<file path="src/rtl/cache_types_pkg.sv">
// Shared cache types: word type, icache FSM states, frame record and a
// saturating counter helper.
package cache_types_pkg;

  typedef logic [31:0] word_t;

  typedef enum logic {
    IDLE,
    FETCH
  } icache_state_t;

  // Tag is kept as a full right-shifted address word so the frame layout
  // does not depend on the number of sets.
  typedef struct packed {
    logic  valid;
    word_t tag;
    word_t data;
  } icache_frame_t;

  function automatic word_t sat_inc(input word_t v);
    return (v == '1) ? v : v + 32'd1;
  endfunction

endpackage

</file>
<file path="src/rtl/icache_array.sv">
// Direct-mapped frame storage: one synchronous write port, one combinational
// read port, asynchronous clear of every frame.
module icache_array
  import cache_types_pkg::*;
#(
  parameter int unsigned SETS = 16,
  parameter int unsigned IDXW = $clog2(SETS)
) (
  input  logic            i_clk,
  input  logic            i_rst,
  input  logic            i_we,
  input  logic [IDXW-1:0] i_widx,
  input  icache_frame_t   i_wframe,
  input  logic [IDXW-1:0] i_ridx,
  output icache_frame_t   o_rframe
);

  icache_frame_t r_frames [SETS];

  // Clear all frames on reset, otherwise write the addressed frame on a fill.
  always_ff @(posedge i_clk or posedge i_rst) begin
    if (i_rst) begin
      for (int unsigned i = 0; i < SETS; i++) begin
        r_frames[i] <= '0;
      end
    end else if (i_we) begin
      r_frames[i_widx] <= i_wframe;
    end
  end

  assign o_rframe = r_frames[i_ridx];

endmodule

</file>
<file path="src/rtl/icache.sv">
// Direct-mapped, one-word-per-frame instruction cache. Zero-latency hits in
// IDLE; a miss latches the word address and stays in FETCH until memory
// returns the word, regardless of what the datapath does meanwhile.
module icache
  import cache_types_pkg::*;
#(
  parameter int unsigned SETS    = 16,
  parameter logic [31:0] PC_INIT = '0
) (
  input  logic        CLK,
  input  logic        RST,
  input  logic        imemREN,
  input  logic [31:0] imemaddr,
  output logic        ihit,
  output logic [31:0] imemload,
  output logic        iREN,
  output logic [31:0] iaddr,
  input  logic        iwait,
  input  logic [31:0] iload,
  output logic [31:0] hit_count,
  output logic [31:0] miss_count
);

  localparam int unsigned IDXW = $clog2(SETS);

  generate
    if (SETS < 4 || SETS > 64 || (SETS & (SETS - 1)) != 0 || PC_INIT[1:0] != 2'b00) begin : g_bad_param
      $error("icache: SETS must be a power of 2 in 4..64 and PC_INIT word aligned");
    end
  endgenerate

  icache_state_t r_state;
  word_t         r_miss_addr;
  word_t         r_hit_count;
  word_t         r_miss_count;

  logic [IDXW-1:0] w_idx;
  word_t           w_tag;
  word_t           w_word_addr;
  icache_frame_t   w_rframe;
  logic            w_hit;
  logic            w_fill;
  logic [IDXW-1:0] w_fill_idx;
  icache_frame_t   w_fill_frame;

  // Split the request address and form the fill record from the latched miss.
  always_comb begin
    w_idx        = imemaddr[IDXW+1:2];
    w_tag        = word_t'(imemaddr >> (IDXW + 2));
    w_word_addr  = imemaddr & 32'hFFFF_FFFC;
    w_hit        = (r_state == IDLE) && imemREN && w_rframe.valid && (w_rframe.tag == w_tag);
    w_fill       = (r_state == FETCH) && !iwait;
    w_fill_idx   = r_miss_addr[IDXW+1:2];
    w_fill_frame = '{valid: 1'b1, tag: word_t'(r_miss_addr >> (IDXW + 2)), data: iload};
  end

  icache_array #(
    .SETS(SETS),
    .IDXW(IDXW)
  ) u_array (
    .i_clk   (CLK),
    .i_rst   (RST),
    .i_we    (w_fill),
    .i_widx  (w_fill_idx),
    .i_wframe(w_fill_frame),
    .i_ridx  (w_idx),
    .o_rframe(w_rframe)
  );

  // Miss FSM with saturating hit/miss counters.
  always_ff @(posedge CLK or posedge RST) begin
    if (RST) begin
      r_state      <= IDLE;
      r_miss_addr  <= '0;
      r_hit_count  <= '0;
      r_miss_count <= '0;
    end else begin
      case (r_state)
        IDLE: begin
          if (w_hit) begin
            r_hit_count <= sat_inc(r_hit_count);
          end else if (imemREN) begin
            r_miss_addr  <= w_word_addr;
            r_miss_count <= sat_inc(r_miss_count);
            r_state      <= FETCH;
          end
        end
        FETCH: begin
          if (!iwait) begin
            r_state <= IDLE;
          end
        end
        default: r_state <= IDLE;
      endcase
    end
  end

  assign ihit       = w_hit;
  assign imemload   = w_hit ? w_rframe.data : '0;
  assign iREN       = (r_state == FETCH);
  assign iaddr      = (r_state == FETCH) ? r_miss_addr : '0;
  assign hit_count  = r_hit_count;
  assign miss_count = r_miss_count;

endmodule
</file>
<file path="config.mk">
export PLATFORM = asap7
export DESIGN_NAME = icache
export DESIGN_NICKNAME = d
export VERILOG_FILES = /design/src/rtl/cache_types_pkg.sv /design/src/rtl/icache_array.sv /design/src/rtl/icache.sv
export SDC_FILE = /design/constraint.sdc
export NUM_CORES = 2
export LEC_CHECK = 0
export BUFFER_PORTS_ARGS = -buffer_cell BUFx3_ASAP7_75t_R
export CAP_MARGIN = 0
export CORE_MARGIN = 1
export CORE_UTILIZATION = 45
export CORNER = TC
export CTS_CLUSTER_DIAMETER = 15
export CTS_CLUSTER_SIZE = 10
export DETAILED_ROUTE_END_ITERATION = 10
export PLACE_DENSITY = 0.63
export SLEW_MARGIN = 20
export SYNTH_ARGS = -nofsm -noshare
export SYNTH_HDL_FRONTEND = slang
export SYNTH_HIERARCHICAL = 1
export SYNTH_MINIMUM_KEEP_SIZE = 0
export SYNTH_SLANG_ARGS = --single-unit
</file>
<file path="constraint.sdc">
# times in ps, capacitances in fF
create_clock -name CLK -period 2900 [get_ports CLK]
set_input_delay 145 -clock CLK [delete_from_list [all_inputs] [get_ports CLK]]
set_output_delay 145 -clock CLK [all_outputs]
set_load 2 [all_outputs]
</file>
<file path="asap7_excerpts/config.mk">
# From asap7/config.mk (excerpt)
# A value set with ?= is a default, which the design's own settings replace.
export DONT_USE_CELLS          = *x1p*_ASAP7* *xp*_ASAP7*
export DONT_USE_CELLS          += SDF* ICG*
export IO_PLACER_H             ?= M4
export IO_PLACER_V             ?= M5
export MIN_ROUTING_LAYER       ?= M2
export MIN_CLK_ROUTING_LAYER   ?= M4
export MAX_ROUTING_LAYER       ?= M7
</file>
<file path="asap7_excerpts/tech.lef">
# From asap7/lef/asap7_tech_1x_201209.lef (excerpt)
LAYER M2
  TYPE ROUTING ;
  DIRECTION HORIZONTAL ;
  WIDTH 0.018 ;
  PITCH 0.045 0.036 ;
END M2
LAYER M3
  TYPE ROUTING ;
  DIRECTION VERTICAL ;
  PITCH 0.036 ;
  WIDTH 0.018 ;
END M3
LAYER M4
  TYPE ROUTING ;
  DIRECTION HORIZONTAL ;
  PITCH 0.048 ;
  WIDTH 0.024 ;
END M4
LAYER M5
  TYPE ROUTING ;
  DIRECTION VERTICAL ;
  PITCH 0.048 ;
  WIDTH 0.024 ;
END M5
LAYER M6
  TYPE ROUTING ;
  DIRECTION HORIZONTAL ;
  PITCH 0.064 ;
  WIDTH 0.032 ;
END M6
LAYER M7
  TYPE ROUTING ;
  DIRECTION VERTICAL ;
  PITCH 0.064 ;
  WIDTH 0.032 ;
  TYPE ROUTING ;
  DIRECTION VERTICAL ;
END M7
# From asap7/lef/asap7sc7p5t_28_R_1x_220121a.lef (excerpt)
SITE asap7sc7p5t
  CLASS CORE ;
  SIZE 0.054 BY 0.270 ;
END asap7sc7p5t
</file>
<file path="asap7_excerpts/setRC.tcl">
# From asap7/setRC.tcl (excerpt)
# kohm/um and fF/um, for estimates until the routed wires are extracted.
set_layer_rc -layer M2 -resistance 4.62311E-02 -capacitance 1.84542E-01
set_layer_rc -layer M3 -resistance 3.63251E-02 -capacitance 1.53955E-01
set_layer_rc -layer M4 -resistance 2.03083E-02 -capacitance 1.89434E-01
set_layer_rc -layer M5 -resistance 1.93005E-02 -capacitance 1.71593E-01
set_layer_rc -layer M6 -resistance 1.18619E-02 -capacitance 1.76146E-01
set_layer_rc -layer M7 -resistance 1.25311E-02 -capacitance 1.47030E-01
set_wire_rc -signal -resistance 3.23151E-02 -capacitance 1.73323E-01
set_wire_rc -clock -resistance 5.13971E-02 -capacitance 1.44549E-01
</file>
<file path="asap7_excerpts/cells.lib">
/* Parts of the Liberty data used for synthesis and timing (excerpt, values as in the source). It
   holds, for a selection of cell families, the type with the most instances after synthesis. It
   also covers part of the worst setup path after synthesis. Some of that path's arcs have their
   delay table, in full. Where several tables fit an arc's edges, the slowest sets its delay; tables
   that set no delay on this path are left out. The other tables are samples, cut to their first
   index points. Units and nominal conditions, the same in each file, are given once. Other cells,
   attributes and tables are omitted. */
/* asap7/lib/NLDM/asap7sc7p5t_INVBUF_RVT_TT_nldm_220122.lib.gz */
library (asap7sc7p5t_INVBUF_RVT_TT_nldm_211120) {
  delay_model : table_lookup;
  capacitive_load_unit (1,ff);
  leakage_power_unit : "1pW";
  time_unit : "1ps";
  voltage_unit : "1V";
  nom_temperature : 25;
  nom_voltage : 0.7;
  operating_conditions (PVT_0P7V_25C) {
    process : 1;
    temperature : 25;
    voltage : 0.7;
  }
  lu_table_template (delay_template_7x7_x1) {
    variable_1 : input_net_transition;
    variable_2 : total_output_net_capacitance;
  }
  cell (BUFx2_ASAP7_75t_R) {
    area : 0.0729;
    pin (Y) {
      direction : output;
      function : "A";
      timing () {
        related_pin : "A";
        timing_sense : positive_unate;
        timing_type : combinational;
        cell_fall (delay_template_7x7_x1) {
          index_1 ("5, 10, 20, 40, 80, 160, 320");
          index_2 ("1.44, 2.88, 5.76, 11.52, 23.04, 46.08, 92.16");
          values ( \
            "18.469, 21.5177, 26.7805, 36.4587, 55.2937, 92.8053, 167.651", \
            "20.1543, 23.2247, 28.4881, 38.1668, 57.0363, 94.5265, 169.396", \
            "23.8343, 26.8191, 32.0155, 41.7962, 60.6564, 98.2173, 173.081", \
            "30.2713, 33.4216, 38.7057, 48.4234, 67.1997, 104.667, 179.54", \
            "39.1506, 42.5447, 48.1008, 57.9234, 76.8625, 114.324, 189.127", \
            "51.4428, 55.2048, 61.1634, 71.2342, 90.1515, 127.804, 202.553", \
            "67.8243, 72.1925, 78.8022, 89.4095, 108.375, 145.638, 220.33" \
          );
        }
      }
    }
    pin (A) {
      direction : input;
      capacitance : 0.534279;
    }
  }
}
/* asap7/lib/NLDM/asap7sc7p5t_OA_RVT_TT_nldm_211120.lib.gz */
library (asap7sc7p5t_OA_RVT_TT_nldm_211120) {
  cell (OA21x2_ASAP7_75t_R) {
    area : 0.10206;
    leakage_power () {
      value : 177.822;
    }
    pin (Y) {
      direction : output;
      function : "(A1 * B) + (A2 * B)";
    }
    pin (A1) {
      direction : input;
      capacitance : 0.554684;
    }
    pin (A2) {
      direction : input;
      capacitance : 0.584891;
    }
    pin (B) {
      direction : input;
      capacitance : 0.572654;
    }
  }
}
/* asap7/lib/NLDM/asap7sc7p5t_SEQ_RVT_TT_nldm_220123.lib */
library (asap7sc7p5t_SEQ_RVT_TT_nldm_220123) {
  power_lut_template (passive_power_template_7x1) {
    variable_1 : input_transition_time;
  }
  cell (DFFASRHQNx1_ASAP7_75t_R) {
    area : 0.37908;
    leakage_power () {
      value : 288.555;
    }
    pin (QN) {
      direction : output;
      function : "IQN";
    }
    pin (CLK) {
      direction : input;
      capacitance : 0.462899;
      internal_power () {
        when : "(!D * !RESETN * !SETN * !QN)";
        rise_power (passive_power_template_7x1) {
          index_1 ("5, 10, 20");
          values ( \
            "0.267014, 0.264108, 0.259228" \
          );
        }
      }
    }
    pin (D) {
      direction : input;
      capacitance : 0.561679;
    }
    pin (RESETN) {
      direction : input;
      capacitance : 0.73979;
    }
    pin (SETN) {
      direction : input;
      capacitance : 1.07945;
    }
    ff (IQN,IQNN) {
      clear : "!SETN";
      clocked_on : "CLK";
      next_state : "!D";
      preset : "!RESETN";
    }
  }
}
/* asap7/lib/NLDM/asap7sc7p5t_SIMPLE_RVT_TT_nldm_211120.lib.gz */
library (asap7sc7p5t_SIMPLE_RVT_TT_nldm_211120) {
  lu_table_template (delay_template_7x7_x1) {
    variable_1 : input_net_transition;
    variable_2 : total_output_net_capacitance;
  }
  cell (AND4x1_ASAP7_75t_R) {
    area : 0.10206;
    pin (Y) {
      direction : output;
      function : "(A * B * C * D)";
      timing () {
        related_pin : "C";
        timing_sense : positive_unate;
        timing_type : combinational;
        cell_rise (delay_template_7x7_x1) {
          index_1 ("5, 10, 20, 40, 80, 160, 320");
          index_2 ("0.72, 1.44, 2.88, 5.76, 11.52, 23.04, 46.08");
          values ( \
            "29.1227, 33.2844, 40.2622, 52.5366, 75.6765, 121.208, 212.035", \
            "30.149, 34.2981, 41.2794, 53.57, 76.6978, 122.235, 213.059", \
            "31.9729, 36.1195, 43.0939, 55.3747, 78.5189, 124.06, 214.892", \
            "35.315, 39.5005, 46.5106, 58.8373, 81.9957, 127.555, 218.387", \
            "40.4174, 44.717, 51.9098, 64.4859, 87.8195, 133.384, 224.23", \
            "48.2409, 52.7504, 60.1525, 72.8485, 96.2897, 142.225, 233.187", \
            "58.9637, 63.9087, 71.7475, 84.7409, 108.339, 154.215, 245.122" \
          );
        }
      }
    }
    pin (A) {
      direction : input;
      capacitance : 0.59462;
    }
    pin (B) {
      direction : input;
      capacitance : 0.552521;
    }
    pin (C) {
      direction : input;
      capacitance : 0.549304;
    }
    pin (D) {
      direction : input;
      capacitance : 0.567779;
    }
  }
  cell (NAND2x1_ASAP7_75t_R) {
    area : 0.08748;
    leakage_power () {
      value : 91.2355;
    }
    pin (Y) {
      direction : output;
      function : "(!A) + (!B)";
    }
    pin (A) {
      direction : input;
      capacitance : 0.990183;
    }
    pin (B) {
      direction : input;
      capacitance : 0.990331;
    }
  }
  cell (XNOR2x2_ASAP7_75t_R) {
    area : 0.16038;
    pin (Y) {
      direction : output;
      function : "(A * B) + (!A * !B)";
      timing () {
        related_pin : "B";
        timing_sense : negative_unate;
        timing_type : combinational;
        when : "!A";
        cell_rise (delay_template_7x7_x1) {
          index_1 ("5, 10, 20, 40, 80, 160, 320");
          index_2 ("1.44, 2.88, 5.76, 11.52, 23.04, 46.08, 92.16");
          values ( \
            "28.2009, 31.5034, 37.5101, 49.0756, 71.9245, 117.524, 208.631", \
            "29.7374, 33.0178, 39.0257, 50.5758, 73.4686, 119.048, 210.176", \
            "32.7222, 36.0274, 42.0367, 53.5888, 76.4557, 122.054, 213.177", \
            "37.669, 40.9712, 46.978, 58.5278, 81.3783, 126.973, 218.096", \
            "44.5061, 47.8157, 53.7842, 65.2982, 88.2336, 133.836, 224.96", \
            "53.7529, 57.0743, 63.1054, 74.6642, 97.5038, 143.118, 234.351", \
            "66.361, 69.7337, 75.8047, 87.4162, 110.3, 156.066, 247.003" \
          );
        }
      }
    }
    pin (A) {
      direction : input;
      capacitance : 0.972655;
    }
    pin (B) {
      direction : input;
      capacitance : 0.940348;
    }
  }
}
</file>
Use of the excerpt's cells after synthesis.
Instances and area: NAND2x1 (number 1600, total area 139.968 µm²); DFFASRHQNx1 (number 1135, total area 430.256 µm²); OA21x2 (number 1075, total area 109.714 µm²); BUFx2 (number 412, total area 30.035 µm²); XNOR2x2 (number 51, total area 8.179 µm²); AND4x1 (number 9, total area 0.919 µm²); other types (35) (number 1686, total area 147.652 µm²); total (number 5968, total area 866.723 µm²).

Worst setup path after synthesis, arc by arc. Ideal clock, no wire load.

Path type: input-to-output. Arrival at the input port: 145.0 ps.

Arc by arc: BUFx6f (arc A -> Y, transitions rise -> rise, slew at the input 0.0 ps, load 6.04 fF, cell delay 15.6 ps, arrival at the output 160.6 ps); INVx3 (arc A -> Y, transitions rise -> fall, slew at the input 13.2 ps, load 4.27 fF, cell delay 10.8 ps, arrival at the output 171.4 ps); BUFx2 (arc A -> Y, transitions fall -> fall, slew at the input 12.7 ps, load 5.34 fF, cell delay 28.7 ps, arrival at the output 200.1 ps); BUFx2 (arc A -> Y, transitions fall -> fall, slew at the input 22.3 ps, load 3.96 fF, cell delay 29.5 ps, arrival at the output 229.6 ps); OA211x2 (arc C -> Y, transitions fall -> fall, slew at the input 18.0 ps, load 0.49 fF, cell delay 38.7 ps, arrival at the output 268.3 ps); OA33x2 (arc A2 -> Y, transitions fall -> fall, slew at the input 12.3 ps, load 0.47 fF, cell delay 39.2 ps, arrival at the output 307.5 ps); AND2x2 (arc A -> Y, transitions fall -> fall, slew at the input 13.4 ps, load 0.84 fF, cell delay 21.7 ps, arrival at the output 329.1 ps); XNOR2x2 (arc B -> Y, transitions fall -> rise, slew at the input 8.1 ps, load 0.57 fF, cell delay 27.2 ps, arrival at the output 356.3 ps); AND4x1 (arc D -> Y, transitions rise -> rise, slew at the input 8.9 ps, load 0.51 fF, cell delay 29.1 ps, arrival at the output 385.4 ps); AND5x1 (arc A -> Y, transitions rise -> rise, slew at the input 12.9 ps, load 0.55 fF, cell delay 35.6 ps, arrival at the output 421.0 ps); AND4x1 (arc C -> Y, transitions rise -> rise, slew at the input 15.3 ps, load 4.29 fF, cell delay 48.2 ps, arrival at the output 469.2 ps); BUFx2 (arc A -> Y, transitions rise -> rise, slew at the input 44.6 ps, load 5.53 fF, cell delay 37.5 ps, arrival at the output 506.7 ps); AND3x1 (arc B -> Y, transitions rise -> rise, slew at the input 28.6 ps, load 2.00 fF, cell delay 34.3 ps, arrival at the output 541.0 ps).

Arrival time: 541.0 ps. Required time: 2755.0 ps. Slack: 2214.0 ps.

==> impl_metrics.prom <==
# TYPE chip_impl_metric gauge
chip_impl_metric{name="tightestPinTransition",unit="ps"} 298
chip_impl_info{name="cts_tree",value="done"} 1
chip_impl_metric{name="cts.hold.buffers_added",unit=""} 0
chip_impl_metric{name="required",unit="ps"} 2755
chip_impl_metric{name="cts.repair.resized",unit=""} 0
chip_impl_info{name="crit_path_top_delay_cell",value="BUFx3_ASAP7_75t_R"} 1
chip_impl_metric{name="detailedRoute.firstIterationViolations",unit=""} 1747
chip_impl_info{name="end_kind",value="output pin"} 1
chip_impl_metric{name="remaining_number_of_nets_flagged_by_the_antenna_check_after_routing",unit=""} 0
chip_impl_metric{name="grt.m3_usage",unit="%"} 21.8
chip_impl_info{name="crit_end",value="imemload[17]"} 1
chip_impl_metric{name="postSynthRegisterBits",unit=""} 1135
chip_impl_metric{name="final_max_slew_viol_count",unit=""} 0
chip_impl_metric{name="report.final.hold_viol_count",unit=""} 0
chip_impl_metric{name="max-cap-violations",unit=""} 0
chip_impl_metric{name="worst_slew_margin_rel",unit="%"} 6.79
chip_impl_metric{name="portBuffers",unit=""} 193
chip_impl_metric{name="detailed_place.area",unit="um^2"} 915
chip_impl_metric{name="critical_path.max_fanout",unit=""} 143
chip_impl_metric{name="cellLeakagePower",unit="uW"} 0.720
chip_impl_metric{name="place_congestion",unit=""} 0.549
chip_impl_metric{name="seq_area_frac_synth",unit="%"} 49.6
chip_impl_metric{name="worst_ir_drop_vdd",unit="mV"} 0.792
chip_impl_metric{name="syn-cell-area",unit="um^2"} 867
chip_impl_metric{name="syn-instance-count",unit=""} 5968
chip_impl_metric{name="clk_latency",unit="ps"} 113
chip_impl_info{name="clock_root_buffer_master",value="BUFx16f_ASAP7_75t_R"} 1
chip_impl_metric{name="placedCellCount",unit=""} 7307
chip_impl_metric{name="layout_setup_ws",unit="ps"} 1786
chip_impl_metric{name="achievable-frequency",unit="MHz"} 898
chip_impl_metric{name="antenna-diode-count",unit=""} 0
chip_impl_metric{name="timing.setup.tns",unit="ps"} 0
chip_impl_metric{name="clock_sink_count",unit=""} 1135
chip_impl_metric{name="multiInputGateArea",unit="um^2"} 367
chip_impl_metric{name="die_area",unit="um^2"} 2110
chip_impl_metric{name="viasPerCell",unit=""} 7.81
chip_impl_metric{name="cp.arrival",unit="ps"} 969
chip_impl_metric{name="placement.setup.worst_slack",unit="ps"} 1766
chip_impl_metric{name="timing.reg2reg.setup_slack",unit="ps"} 2224
chip_impl_metric{name="nets",unit=""} 7110
chip_impl_metric{name="placement_rows",unit=""} 162
chip_impl_metric{name="grt_util_all_layers",unit="%"} 11.0
chip_impl_metric{name="max_stage_delay",unit="ps"} 130
chip_impl_metric{name="synthesis.area_per_instance",unit="um^2"} 0.145
chip_impl_metric{name="report.power.total",unit="uW"} 2210
chip_impl_metric{name="route.vias.total",unit=""} 58200
chip_impl_metric{name="number_of_primary_i_o_pins",unit=""} 198
chip_impl_metric{name="fill_cells",unit=""} 9551
chip_impl_metric{name="final_critical_delay_including_setup_and_external_delays",unit="ps"} 1114
chip_impl_metric{name="p_per_area",unit="nW/um^2"} 2250
chip_impl_metric{name="growth_of_design_area_from_synthesis_to_finish",unit="%"} 13.0
chip_impl_metric{name="cts_post_setup_buffers_inserted",unit=""} 0
chip_impl_metric{name="first_pass_iters",unit=""} 4
chip_impl_info{name="outcome",value="completed"} 1
chip_impl_metric{name="die_w",unit="um"} 45.9
chip_impl_metric{name="totalWireLength",unit="um"} 19600
chip_impl_metric{name="synth.yosys.warnings",unit=""} 33
chip_impl_info{name="crit-reg2reg-launch",value="u_array/r_frames[552]"} 1
chip_impl_metric{name="drive_gt1_share",unit="%"} 32.9
chip_impl_metric{name="grt_first_pass_wirelength",unit="um"} 29500
chip_impl_info{name="hold_path_class",value="in2async"} 1
chip_impl_info{name="netlist_top_cells_area",value="DFFASRHQNx1_ASAP7_75t_R 50%, NAND2x1_ASAP7_75t_R 16%, OA21x2_ASAP7_75t_R 13%"} 1
chip_impl_metric{name="wire_per_inst",unit="um"} 2.62
chip_impl_info{name="criticalPathCategory",value="in2out"} 1
chip_impl_metric{name="dp_hpwl",unit="um"} 10700
chip_impl_metric{name="use_m4",unit="%"} 2.16
chip_impl_metric{name="number_of_global_route_vias_before_repair",unit=""} 51100
chip_impl_metric{name="timing.reg2reg.worst_path_depth",unit=""} 14
chip_impl_metric{name="effective_utilization_at_floorplan",unit="%"} 45.2
chip_impl_metric{name="post_route_fraction_of_the_period_consumed_by_the_critical_path",unit="%"} 38.4
chip_impl_metric{name="fp.coreArea",unit="um^2"} 1920
chip_impl_info{name="grt_setup_unrepaired",value="no"} 1
chip_impl_metric{name="grt_overflow",unit=""} 0
chip_impl_metric{name="grt_max_degree",unit=""} 169
chip_impl_info{name="r2r_end",value="miss_count[3]"} 1
chip_impl_metric{name="m2_usage",unit="%"} 28.0
chip_impl_metric{name="numCtsBuffers",unit=""} 131
chip_impl_info{name="path_cells",value="BUFx12 > BUFx6f > BUFx3 > NAND2x1 > OA211x2 > OA33x2 > AND2x2 > XNOR2x2 > AND4x1 > AND4x1 > AND4x1 > BUFx3 > AND3x1 > BUFx3"} 1
chip_impl_metric{name="instances_no_fill",unit=""} 7458
chip_impl_info{name="worst_setup_path_start_kind",value="input port"} 1
chip_impl_metric{name="clk_pin_slew_worst_paths",unit="ps"} 11
chip_impl_metric{name="finalClockSkew",unit="ps"} 14.6
chip_impl_info{name="grt.busiest_layer",value="M2"} 1
chip_impl_metric{name="die_height",unit="um"} 45.9
chip_impl_info{name="critPathLaunch",value="imemaddr[3]"} 1
chip_impl_metric{name="htree_depth",unit=""} 4
chip_impl_metric{name="cts.path.max_buffers",unit=""} 3
chip_impl_metric{name="post_synth_num_cell_types",unit=""} 41
chip_impl_metric{name="layout.area.seq",unit="um^2"} 430
chip_impl_info{name="netlist.top_cell.by_area",value="DFFASRHQNx1_ASAP7_75t_R"} 1
chip_impl_metric{name="synthDominantCellAreaShare",unit="%"} 49.6
chip_impl_metric{name="design_area",unit="um^2"} 980
chip_impl_metric{name="drc",unit=""} 0
chip_impl_metric{name="report.final.setup_viol",unit=""} 0
## cell usage in the layout (no fill, tap or decap), types with 44 or more instances in the layout
cell type	Yosys	routed
TIELOx1_ASAP7_75t_R	1	44
XNOR2x2_ASAP7_75t_R	51	51
AND2x2_ASAP7_75t_R	77	77
TIEHIx1_ASAP7_75t_R	2	1142
NAND2x1_ASAP7_75t_R	1600	1600
BUFx3_ASAP7_75t_R	72	244
OA21x2_ASAP7_75t_R	1075	1075
OA211x2_ASAP7_75t_R	523	523
INVx1_ASAP7_75t_R	632	630
OA33x2_ASAP7_75t_R	130	130
BUFx24_ASAP7_75t_R	0	146
DFFASRHQNx1_ASAP7_75t_R	1135	1135
## Yosys cell counts (all sizes together)
cell	n
TIEHI	2
TIELO	1
OA211	523
NOR2	43
OR3	27
XOR2	1
AND3	36
OA33	130
NOR3	2
AND4	9
OA21	1075
OAI21	11
BUF	524
INV	637
OR4	31
AOI22	3
AND2	78
AO21	2
AND5	1
DFFASRHQN	1135
NAND3	2
OR2	12
NAND2	1600
AOI21	4
OA22	1
AO22	1
OA222	1
OR5	14
XNOR2	62
## per-layer routing
metal  part of all wire (%)  wire length, um
M2                       40             7800
M3                       48             9390
M4                      9.7             1910
M5                      2.4              474
M6                        0                0
M7                        0                0
## how the worst min path moves through the flow
stage                         startpoint                     to  slack [ps]
final                                RST  u_array/r_frames[824]          50
after global placement    miss_count[31]         miss_count[31]          58
after CTS                            RST  u_array/r_frames[824]          41
after global routing                 RST  u_array/r_frames[824]          48
after detailed placement  miss_count[31]         miss_count[31]          60
after floorplan           miss_count[31]         miss_count[31]          56
## flip-flops by register name, summed over array words and instances, names as in the netlist
register and flops:
iREN 1, hit_count 32, u_array/r_frames 1040, r_miss_addr 30
miss_count 32
## per-stage QoR
stage / util [%] / hold slack, ps
floorplan: - / 56.1
global placement: 47.7 / 58.4
detailed placement: 47.7 / 60.2
CTS: 50.9 / 41.0
global route: 51.1 / 47.7
finish: 51.1 / 49.9
## cells by family after synthesis
kind of cell	count (synthesis)	share of synthesized area, %
xor gates and xnor gates	63	1.18
DFF	1135	49.6
AOI/OAI and AO/OA	1751	22.2
buffers and inverters	1161	8.03
other	3	0.0151
and+or+nand+nor	1855	18.9
## report_power, final
group	internal, uW	switching [uW]
Clock	477	192
Combinational	379	235
Sequential	764	159
Total	1620	586
## layout make-up
type	count	area share, %
Clock inverter	4	0.0536
Sequential cell	1135	43.9
Multi-Input combinational cell	3669	37.4
Tap cell	406	1.21
Tie cell	1186	5.29
Clock buffer	139	6.19
Inverter	637	2.87
Timing Repair Buffer	282	3.03
## critical path, delay by kind of cell
| kind | cells | cell delay (ps) |
|---|---|---|
| buf+inv | 5 | 321 |
| simple gates | 6 | 200 |
| compound gates | 2 | 82 |
| xor+xnor | 1 | 28 |
Power figures use the tool's default switching activity.
